### config.mk
export PLATFORM = ihp-sg13g2
export DESIGN_NAME = fifo_serializer
export DESIGN_NICKNAME = d
export VERILOG_FILES = /design/src/rtl/fifo_serializer.sv
export SDC_FILE = /design/constraint.sdc
export NUM_CORES = 1
export LEC_CHECK = 0
export ABC_AREA = 1
export BUFFER_PORTS_ARGS = -buffer_cell sg13g2_buf_2
export CAP_MARGIN = 25
export CORE_MARGIN = 20
export CORE_UTILIZATION = 50
export CTS_BUF_LIST = sg13g2_buf_4 sg13g2_buf_8
export CTS_CLUSTER_SIZE = 8
export DETAILED_ROUTE_END_ITERATION = 16
export GPL_ROUTABILITY_DRIVEN = 0
export PLACE_DENSITY = 0.79
export SKIP_LAST_GASP = 1
export SYNTH_ARGS = -nofsm -noshare
export SYNTH_HDL_FRONTEND = slang
export SYNTH_SLANG_ARGS = --single-unit
### constraint.sdc
create_clock -name clk -period 1.55 [get_ports clk]
set_clock_uncertainty 0.05 [all_clocks]
set_input_delay 0.2325 -clock clk [delete_from_list [all_inputs] [get_ports clk]]
set_output_delay 0.2325 -clock clk [all_outputs]
set_load 0.01 [all_outputs]
### src/rtl/fifo_serializer.sv
// Pops one packet at a time from an upstream FIFO and streams it LSB-flit-first
// over a valid/ready link, counting completed packets.
module fifo_serializer #(
  parameter int DATA_LINE_WIDTH = 40,
  parameter int FLIT_WIDTH      = 8,
  parameter int NUM_FLITS       = 5,
  parameter int LOG2_NUM_FLITS  = 3
) (
  input  logic                       clk,
  input  logic                       rst,
  input  logic                       i_empty_flag,
  output logic                       o_read_packet_en,
  input  logic [DATA_LINE_WIDTH-1:0] i_read_packet,
  output logic [FLIT_WIDTH-1:0]      o_flit,
  output logic                       o_flit_valid,
  output logic                       o_flit_last,
  input  logic                       i_flit_ready,
  output logic                       o_busy,
  output logic [15:0]                o_pkt_count
);

  typedef enum logic [1:0] {IDLE, WAIT, SEND} state_t;

  state_t                      state, state_nxt;
  logic [LOG2_NUM_FLITS-1:0]   cnt;
  logic [DATA_LINE_WIDTH-1:0]  shreg;
  logic [15:0]                 pkt_count_q;
  logic                        accept, last_flit, read_en;

  assign last_flit = (state == SEND) && (cnt == LOG2_NUM_FLITS'(NUM_FLITS - 1));
  assign accept    = (state == SEND) && i_flit_ready;

  always_comb begin
    state_nxt = state;
    read_en   = 1'b0;
    case (state)
      IDLE: if (!i_empty_flag) begin
        read_en   = 1'b1;
        state_nxt = WAIT;
      end
      WAIT: state_nxt = SEND;
      SEND: if (accept && last_flit) begin
        // Pop the next packet in the same cycle the last flit leaves.
        if (!i_empty_flag) begin
          read_en   = 1'b1;
          state_nxt = WAIT;
        end else begin
          state_nxt = IDLE;
        end
      end
      default: state_nxt = IDLE;
    endcase
  end

  always_ff @(posedge clk or posedge rst) begin
    if (rst) state <= IDLE;
    else     state <= state_nxt;
  end

  always_ff @(posedge clk or posedge rst) begin
    if (rst) begin
      cnt         <= '0;
      shreg       <= '0;
      pkt_count_q <= '0;
    end else begin
      if (state == WAIT) begin
        shreg <= i_read_packet;
        cnt   <= '0;
      end else if (accept) begin
        shreg <= shreg >> FLIT_WIDTH;
        cnt   <= cnt + 1'b1;
        if (last_flit) pkt_count_q <= pkt_count_q + 16'd1;
      end
    end
  end

  assign o_read_packet_en = read_en && !rst;
  assign o_flit_valid     = (state == SEND);
  assign o_flit           = (state == SEND) ? shreg[FLIT_WIDTH-1:0] : '0;
  assign o_flit_last      = last_flit;
  assign o_busy           = (state != IDLE);
  assign o_pkt_count      = pkt_count_q;

endmodule

* Word-level counts from Yosys, hierarchy flattened
Cells that the tools add are included.
W data, S select, Z words.
** Word-level totals
- Bits in registers :: 61
- Latch bits :: 0
- RAM bits :: 0
- Memory bits (read-only) :: 0
- Input bits :: 44
- Output and inout bits :: 28
- Logic and storage cells :: 34
- Memories :: 0
** Operators by class
- $add $sub $neg :: 2
- $mul :: 0
- Div/mod/pow operators :: 0
- Order comparisons :: 0
- Equality and inequality tests :: 5
- Shifts and indexed selects :: 0
- Muxes and demuxes :: 12
- Bitwise operators :: 1
- Reduce and logical (&&, ||, !) cells :: 10
** Operators with widths (number)
- $mux W40 :: 2
- $add A16 B1 Y16 const B :: 1
- $mux W8 :: 1
- $mux W3 :: 2
- $pmux W2 S3 :: 1
- $logic_and A1 B1 Y1 :: 4
- $mux W2 :: 2
- $reduce_bool A2 Y1 :: 2
- $add A3 B1 Y3 const B :: 1
- $eq A3 B3 Y1 const B :: 1
- $mux W1 :: 3
- $reduce_and A3 Y1 :: 1
- $eq A2 B1 Y1 const B :: 1
- $eq A2 B2 Y1 const B :: 1
- $logic_not A2 Y1 :: 1
- $ne A2 B1 Y1 const B :: 1
- $ne A2 B2 Y1 const B :: 1
- $pmux W1 S2 :: 1
- $reduce_and A2 Y1 :: 1
- $logic_not A1 Y1 :: 1
- $not A1 Y1 :: 1

* Logic depth before layout (Yosys ltp)
Gate-level depths: netlist of the first run.
- Word-level depth :: 6
- Gate-level depth with buffers :: 11
- Depth with buffers taken out :: 11

* Least setup slack after synthesis of the first run
Ideal clock, no wire load.
- Path type :: flip-flop to flip-flop
- Start :: register pkt_count_q[1], in the netlist o_pkt_count[1]
- End :: register pkt_count_q[15], in the netlist o_pkt_count[15]
- Library setup time :: 0.119 ns
- Arrival :: 1.075 ns
- Required time :: 1.381 ns
- Path slack :: 0.306 ns
- Cell stages (with the launch flop) :: 9
- Buffers on the path :: 0
- Clock period less this slack :: 1.244 ns
- Path through :: dfrbpq_1 nand2_1 nor2_2 nand4_1 nor3_2 nand3_1 nor3_2 nand3_1 nand2_1
** On the way
- Longest elaborated chain between the ends :: 1
** RTL lines
- start, declared :: line 27 : logic [15:0] pkt_count_q;
- start signal, assigned :: line 72 : if (last_flit) pkt_count_q <= pkt_count_q + 16'd1;
- $add A16 B1 Y16 :: line 72
Every way passes these cells.
A chain may end at the register's enable or synchronous reset.

* Worst setup path in the final report of the first run
Same ends and word-level chain as after synthesis.

==> impl_metrics.ini, run 1 <==
[global_routing]
gr-usage-all-layers_pct = 6.85
globalRouteOverflowTotal = 0
grt_pass1_wl_um = 15400
antenna_found_initial = 0
grt_max_degree = 17
grt_pass1_vias = 2456

[final_layout]
antenna_cells = 0
ff_latch_area_sq_mm = 0.00299
area_growth_pct = 23.7
final_util_pct = 64.8
n_fill_cell = 516
multi_input_area_sq_mm = 0.00187
fin_nets = 502
drive_gt1_share_pct = 22.4

[routing]
route.detailed.drc = 0
ant_nets = 0
drt-wirelength-per-cell_um = 21.4
dr.first_iter.drc_count = 173
first_pass_iters = 4
totalWireLength_um = 9800
vias = 2408
routed_via_density = 5.25

[logic_synthesis]
synth_top_cell_by_area = dfrbpq_1
synth_top_area_share_pct = 56.7
synth_common_cells = dfrbpq_1, nand2_1, inv_1
syn_inst = 344
ys_seq_area_share_pct = 56.7
synth.avg_cell_area_sq_um = 15.3
synth_cell_types = 20
synth_area_sq_mm = 0.00527
yosysMostFrequentCell = dfrbpq_1
synthTopCellsByArea = dfrbpq_1, nand2_1, nor2_1, a21oi_1, o21ai_1
synth_flop_cell = dfrbpq_1
syn_nets = 388
ys_warn_count = 1
yosys_register_bits = 61

[clock_tree]
cts_resized = 0
cts_tree = built
clockRootBuffer = buf_4
insertion_delay_ps = 320
cts_made_buffers = 17
numClockSinks = 61
clockBufferDepth = 2
cts.htree.levels = 4
path_clk_slew_ps = 30

[setup_path]
crit_slowest_cell = dfrbpq_1
reg2reg_slack_ps = 110
startpoint = o_pkt_count[1]
required_ps = 1710
r2r_cells = 9
crit_path_max_incr_delay_ps = 210
crit_path_end_kind = register
cp_max_fo = 4
worst-path-stages = 9
worstSetupStartpointType = register
timing.rr.end = o_pkt_count[15]
worstSetupPathType = register to register
crit_chain = nand2_1, nor2_2, nand4_1, nor3_2, nand3_1, nor2_1, nand3_1, nand2_1, nand2_1
reg2reg_from = o_pkt_count[1]
crit_buf_inv = 0
arrival_ps = 1600
cp_top_family = simple AND/OR/NAND/NOR gates
cpMostUsedCell = nand2_1
crit_end = o_pkt_count[15]

[pwr]
power_density_mw_per_mm2 = 831
vdd_drop_max_v = 0.00634
leakagePower_nw = 257

[die]
rows = 26
io_pins = 72
start_util_pct = 52.4
tapCellCount = 0
core_sq_mm = 0.0100
dieArea_sq_mm = 0.0203
die_x_um = 143
die-height_um = 143

[timing]
grt_setup_unrepaired = no
finalCritPeriodShare_pct = 93.0
finalSetupViolCount = 0
max-slew-margin-rel_pct = 89.4
post-route-min-period_ps = 1440
fin_tns_setup_ps = 0
fmax_ghz = 0.694
finalMaxSlewViolations = 0
drv_fanout = 1
worst_slack_ps = 109
finalHoldViolCount = 0
hold_ws_ps = 26.8
worstMarginPinSlew_ps = 267

[placement]
dp_slack_ps = 135
port_buffers = 71
dp_hpwl_um = 7810

[run_status]
violations = max-fanout violations
status = finished with violations

[job]
cap_viol_max_count = 0

[worst_hold_path]
min_path_type = input port to register
[state kept, by name, summed over array words and instances (netlist names)]
signal       count
shreg           40
o_pkt_count     16
cnt              3
state            2
[what timing repair did]
item	CTS	global route
setup endpoints to repair	1	1
hold buffers	1	0
pin swaps	0	1
cloned	0	0
endpoints found under the hold margin	1	0
setup buffers	0	6
[report_power, final]
part | switching [W] | internal [W]
Clock | 0.000431 | 0.000781
Combinational | 0.000760 | 0.000483
Sequential | 0.000135 | 0.00283
Total | 0.00133 | 0.00409
[logic make-up after synthesis]
kind of cell	synth area share, %
flip-flops	56.7
XOR/XNOR	3.86
AND/OR/NAND/NOR	18.9
AO/OA/AOI/OAI	12.7
buffers and inverters	7.72
[stage by stage]
stage          cell area [sq um]  std cells  total power, W
3_3_place_gp                6050        433         0.00417
4_1_cts                     6470        453         0.00545
6_report                    6510        459         0.00542
2_1_floorplan               5270        344         0.00381
5_1_grt                     6510        459         0.00572
3_5_place_dp                6050        433         0.00423
[cell type report]
class / count / area share [%]
flip-flops and latches: 61 / 45.9
multi-input cells: 215 / 28.7
clock inverters: 3 / 0.251
repair buffers: 111 / 14.6
clock buffers: 17 / 6.02
inverters: 52 / 4.48
[tightest hold or removal path, stage by stage]
cell and delay, ps:
buf_2 60, nand2_1 40, o21ai_1 40
[layout by cell type (no fill, tap or decap)]
| cell type | instances |
|---|---|
| a21oi_1 | 37 |
| buf_1 | 34 |
| buf_2 | 76 |
| buf_4 | 1 |
| buf_8 | 16 |
| dfrbpq_1 | 61 |
| dlygate4sd3_1 | 1 |
| inv_1 | 52 |
| inv_2 | 2 |
| inv_4 | 1 |
| nand2_1 | 53 |
| nand2_2 | 1 |
| nand2b_1 | 2 |
| nand3_1 | 3 |
| nand4_1 | 1 |
| nor2_1 | 47 |
| nor2_2 | 3 |
| nor2b_1 | 7 |
| nor2b_2 | 1 |
| nor3_1 | 7 |
| nor3_2 | 2 |
| o21ai_1 | 37 |
| xnor2_1 | 9 |
| xor2_1 | 5 |
[layer usage]
metal | routed length [um] | up-vias | track usage, % | part of all wire (%)
Metal5 | 0 | - | 0 | 0
Metal4 | 148 | 0 | 0 | 1.5
Metal3 | 4200 | 29 | 10.5 | 43
Metal2 | 5450 | 1024 | 17.8 | 56
Metal1 | - | 1355 | - | -
[how the worst min path moves through the flow]
stage	startpoint	end	depth (start not counted)
6_report	i_read_packet[39]	shreg[39]	3
5_1_grt	i_read_packet[39]	shreg[39]	3
4_1_cts	i_read_packet[39]	shreg[39]	3
3_5_place_dp	o_pkt_count[12]	o_pkt_count[12]	1
3_3_place_gp	o_pkt_count[12]	o_pkt_count[12]	1
2_1_floorplan	shreg[0]	shreg[0]	2
Power figures use the tool's default switching activity.
==> inputs of run 2 (changes only) <==
--- a/config.mk
+++ b/config.mk
@@ -9,12 +9,12 @@
 export BUFFER_PORTS_ARGS = -buffer_cell sg13g2_buf_2
 export CAP_MARGIN = 25
 export CORE_MARGIN = 20
-export CORE_UTILIZATION = 50
+export CORE_UTILIZATION = 55
 export CTS_BUF_LIST = sg13g2_buf_4 sg13g2_buf_8
 export CTS_CLUSTER_SIZE = 8
 export DETAILED_ROUTE_END_ITERATION = 16
 export GPL_ROUTABILITY_DRIVEN = 0
-export PLACE_DENSITY = 0.79
+export PLACE_DENSITY = 0.83
 export SKIP_LAST_GASP = 1
 export SYNTH_ARGS = -nofsm -noshare
 export SYNTH_HDL_FRONTEND = slang
==> constraint.sdc (replaced) <==
create_clock -name clk -period 1.5 [get_ports clk]
set_clock_uncertainty 0.05 [all_clocks]
set_input_delay 0.225 -clock clk [delete_from_list [all_inputs] [get_ports clk]]
set_output_delay 0.225 -clock clk [all_outputs]
set_load 0.01 [all_outputs]
==> impl_metrics.ini, run 2 (same netlist as run 1, synthesis figures left out) <==
[run_status]
status = finished with violations
violations = max-fanout violations

[die]
rows = 25
io_pins = 72
die-height_um = 138
die_x_um = 138
tapCellCount = 0
core_sq_mm = 0.00921
dieArea_sq_mm = 0.0190
start_util_pct = 57.2

[global_routing]
antenna_found_initial = 0
grt_pass1_wl_um = 15600
gr-usage-all-layers_pct = 7.39
grt_max_degree = 17
globalRouteOverflowTotal = 0
grt_pass1_vias = 2482

[setup_path]
arrival_ps = 1550
cp_max_fo = 4
reg2reg_from = o_pkt_count[0]
worstSetupPathType = register to register
timing.rr.end = o_pkt_count[15]
crit_path_end_kind = register
required_ps = 1660
worstSetupStartpointType = register
reg2reg_slack_ps = 110
r2r_cells = 8

[placement]
dp_hpwl_um = 7860
port_buffers = 71
dp.cells = 433

[worst_hold_path]
holdPathStages = 3
min-delay-start = i_read_packet[35]
min_to = shreg[35]
min_path_type = input port to register

[routing]
first_pass_iters = 4
totalWireLength_um = 10100
wl_metal4_um = 236
ant_nets = 0
routed_via_density = 5.39
drt-metal2-wl_um = 5480
drt-wirelength-per-cell_um = 22.0
vias = 2476
dr.first_iter.drc_count = 128
metal3WireLength_um = 4400
route.detailed.drc = 0

[timing]
post-route-min-period_ps = 1390
finalHoldViolCount = 0
finalCritPeriodShare_pct = 92.8
max-slew-margin-rel_pct = 90.0
fmax_ghz = 0.718
drv_fanout = 1
finalSetupViolCount = 0
worstMarginPinSlew_ps = 250
finalMaxSlewViolations = 0

[final_layout]
final_cell_count_no_fill = 459
layout_common_cells = buf_2, dfrbpq_1, nand2_1, inv_1, nor2_1
antenna_cells = 0
final_common_cell = buf_2
final_util_pct = 70.9
area_growth_pct = 23.9
regMostFlops = shreg
drive_gt1_share_pct = 22.9
fin_nets = 502
largest_reg_flops = 40

[clock_tree]
insertion_delay_ps = 330
cts.htree.levels = 4
numClockSinks = 61
clockBufferDepth = 2
cts_tree = built
path_clk_slew_ps = 30
cts_made_buffers = 17
clockRootBuffer = buf_4

[job]
cap_viol_max_count = 0

[pwr]
leakagePower_nw = 211
power_w = 0.00561
power_density_mw_per_mm2 = 859
vdd_drop_max_v = 0.0107
## run 2: cell count changes in the layout (fill, tap and decap cells not counted), sizes merged
cell / change
dlygate4sd3: +1
buf: -1
## run 2: area by class of cell
class | instances | area [sq um]
clock buffer | 17 | 392
timing repair buffer | 111 | 960
inverter | 52 | 292
clock inverter | 3 | 16.3
fill | 423 | 2680
sequential | 61 | 2990
multi-input combinational | 215 | 1880
## run 2: how the worst max path moves through the flow
stage	from	to	slack, ps
after floorplan	o_pkt_count[1]	o_pkt_count[15]	260
after global placement	o_pkt_count[0]	o_pkt_count[15]	200
after detailed placement	o_pkt_count[1]	o_pkt_count[15]	90
after CTS	o_pkt_count[1]	o_pkt_count[15]	90
after global routing	o_pkt_count[3]	o_pkt_count[15]	-20
final	o_pkt_count[0]	o_pkt_count[15]	110
## run 2: routing by layer
metal / GRT usage, % / share of wire (%) / vias to the layer above
Metal1: - / - / 1354
Metal2: 18.6 / 54 / 1081
Metal3: 11.8 / 43 / 41
Metal4: 0 / 2.3 / 0
Metal5: 0 / 0 / -
## run 2: stage by stage
step                hold WS, ps  TNS (ps)  instance area [sq um]  setup slack (ps)
CTS                        2.03         0                   6480              88.9
detailed placement          231         0                   6050              89.8
global placement            226         0                   6050               197
finish                     26.8         0                   6530               108
floorplan                   216         0                   5270               256
global route               7.13     -22.2                   6530             -22.2
## run 2: power by group
group	internal (W)	switching [W]
clock	0.000807	0.000443
sequential	0.00292	0.000142
combinational	0.000492	0.000803
## run 2: repair_timing
| item | in CTS | in global routing |
|---|---|---|
| setup buffers | 2 | 3 |
| hold endpoints to repair | 1 | 1 |
| setup endpoints to repair | 1 | 2 |
| hold buffers | 1 | 1 |
| resized for setup | 0 | 3 |
| pin swaps | 1 | 3 |
## run 2: worst max-delay path, stage by stage (launching register included)
cell and delay [ps]:
dfrbpq_1 210, nand2_1 70, nor2_2 80, nand4_1 180
nor3_2 150, nand3_1 210, nor3_2 170, nand3_1 90
nand2_1 50
==> inputs of run 3 (changes only) <==
--- a/config.mk
+++ b/config.mk
@@ -5,7 +5,6 @@
 export SDC_FILE = /design/constraint.sdc
 export NUM_CORES = 1
 export LEC_CHECK = 0
-export ABC_AREA = 1
 export BUFFER_PORTS_ARGS = -buffer_cell sg13g2_buf_2
 export CAP_MARGIN = 25
 export CORE_MARGIN = 20
==> impl_metrics.ini, run 3 <==
[routing]
ant_nets = 0
vias = 2367
route.detailed.drc = 0
drt-wirelength-per-cell_um = 22.2
routed_via_density = 5.61
totalWireLength_um = 9390
dr.first_iter.drc_count = 98
first_pass_iters = 4

[job]
cap_viol_max_count = 0

[pwr]
clkPwrFrac_pct = 23.1
vdd_drop_max_v = 0.0179
p_int_w = 0.00411
leakagePower_nw = 213
power_density_mw_per_mm2 = 834
comb_power_share_pct = 21.4
switching_share_pct = 23.8
switchingPower_w = 0.00128
seqPwrFrac_pct = 55.5

[global_routing]
grt_max_degree = 17
grt_pass1_wl_um = 15000
gr-usage-all-layers_pct = 7.06
antenna_found_initial = 0
globalRouteOverflowTotal = 0
grt_pass1_vias = 2483

[logic_synthesis]
synth_flop_cell = dfrbpq_1
synth.avg_cell_area_sq_um = 16.9
syn_nets = 354
syn_inst = 310
synth_common_cells = dfrbpq_1, and2_1, nand2_1
yosys_register_bits = 61
ys_warn_count = 1
synth_top_cell_by_area = dfrbpq_1
yosysMostFrequentCell = dfrbpq_1
synthTopCellsByArea = dfrbpq_1, and2_1, o21ai_1, a21oi_1, nand2_1
ys_seq_area_share_pct = 57.0
synth_area_sq_mm = 0.00525
synth_cell_types = 23
synth_top_area_share_pct = 57.0

[setup_path]
cp_top_family = buffers and inverters
arrival_ps = 1100
worstSetupStartpointType = register
crit_chain = nand2b_1, inv_2, buf_1, and2_1, buf_2
crit_buf_inv = 3
cp_max_fo = 8
reg2reg_from = state[0]
reg2reg_slack_ps = 270
timing.rr.end = shreg[12]
crit_slowest_cell = dfrbpq_1
worstSetupPathType = register to primary output
crit_path_max_incr_delay_ps = 240
required_ps = 1220
r2r_cells = 7
crit_path_end_kind = primary output

[die]
core_sq_mm = 0.00921
io_pins = 72
start_util_pct = 57.0
rows = 25
die_x_um = 138
dieArea_sq_mm = 0.0190
tapCellCount = 0
die-height_um = 138

[worst_hold_path]
min_to = shreg[38]
min-delay-start = i_read_packet[38]
holdPathStages = 3
min_path_type = input port to register

[final_layout]
drive_gt1_share_pct = 22.7
regMostFlops = shreg
layout_common_cells = buf_2, dfrbpq_1, and2_1, nand2_1, o21ai_1
final_util_pct = 70.2
antenna_cells = 0
n_fill_cell = 433
fin_nets = 465
area_growth_pct = 23.3
largest_reg_flops = 40
final_common_cell = buf_2

[run_status]
status = finished with violations
violations = max-fanout violations

[timing]
max-slew-margin-rel_pct = 90.6
fmax_ghz = 0.725
drv_fanout = 1
finalSetupViolCount = 0
post-route-min-period_ps = 1380
finalMaxSlewViolations = 0
finalCritPeriodShare_pct = 92.0
fin_tns_setup_ps = 0
finalHoldViolCount = 0
worstMarginPinSlew_ps = 235
grt_setup_unrepaired = no
hold_ws_ps = 32.5

[clock_tree]
numClockSinks = 61
insertion_delay_ps = 330
clockBufferDepth = 2
cts.htree.levels = 4
clockRootBuffer = buf_4
cts_tree = built
path_clk_slew_ps = 30
cts_made_buffers = 17
cts_resized = 0

[placement]
port_buffers = 71
dp_hpwl_um = 7410
-- run 3: cell types whose count changed after synthesis, sizes merged, moves of 3 or more --
cell   delta
a22oi     +9
buf       +4
inv      -39
and3      +4
and4      +3
and2     +45
nor2b     -4
nand2    -13
nor2     -48
nand3     +3
xnor2     +4
nor3      -4
nand4     +3
-- run 3: final cells by class --
type | instances | area [sq um] | share of cell area, %
Multi-Input combinational cell | 216 | 2040 | 31.5
Inverter | 13 | 74.4 | 1.15
Clock buffer | 17 | 392 | 6.06
Sequential cell | 61 | 2990 | 46.2
Timing Repair Buffer | 112 | 960 | 14.8
Clock inverter | 3 | 16.3 | 0.253
-- run 3: worst max path at each step --
| stage | start | endpoint | cells after the start |
|---|---|---|---|
| after floorplan | rst | o_read_packet_en | 2 |
| after global placement | state[0] | shreg[13] | 7 |
| after detailed placement | i_flit_ready | shreg[28] | 7 |
| after CTS | state[1] | o_flit[2] | 5 |
| after global routing | state[1] | o_flit[2] | 5 |
| final | state[1] | o_flit[0] | 5 |
-- run 3: power by group through the flow --
| stage | clock network (W) | logic, W | registers [W] |
|---|---|---|---|
| after floorplan | 0 | 0.000793 | 0.00297 |
| after global placement | 0 | 0.00109 | 0.00300 |
| after detailed placement | 0 | 0.00115 | 0.00302 |
| after CTS | 0.00127 | 0.00116 | 0.00300 |
| after global routing | 0.00133 | 0.00130 | 0.00302 |
| final | 0.00125 | 0.00115 | 0.00299 |
-- run 3: stage by stage --
stage	worst slack (ps)	instance area [sq um]	total power (W)	cells
3_5_place_dp	275	6040	0.00417	401
5_1_grt	11.0	6470	0.00566	422
4_1_cts	105	6470	0.00542	422
3_3_place_gp	339	6030	0.00409	399
6_report	120	6470	0.00539	422
2_1_floorplan	336	5250	0.00376	310
-- run 3: what timing repair did --
item,4_1_cts,5_1_grt
setup buffers,0,0
endpoints found under the hold margin,1,0
hold buffers,1,0
-- run 3: worst min-delay path, delay by kind of cell --
kind | cells | cell delay, ps
buffers and inverters | 2 | 90
AO/OA/AOI/OAI | 1 | 70
-- run 3: per-layer routing --
layer   global-route usage, %  vias up  wire length [um]
Metal1                      -     1314                 -
Metal2                   19.5     1030              5430
Metal3                   9.94       23              3820
Metal4                      0        0               132
Metal5                      0        -                 0
-- run 3: cell families (layout without fill, tap and decap cells) --
kind of cell              Yosys count  after routing  synth area share (%)
buffers and inverters              33            145                  4.22
muxes                               1              1                 0.346
and+or+nand+nor                   117            117                  19.5
DFF                                61             61                  57.0
xor gates and xnor gates           16             16                  4.43
AOI/OAI and AO/OA                  82             82                  14.5
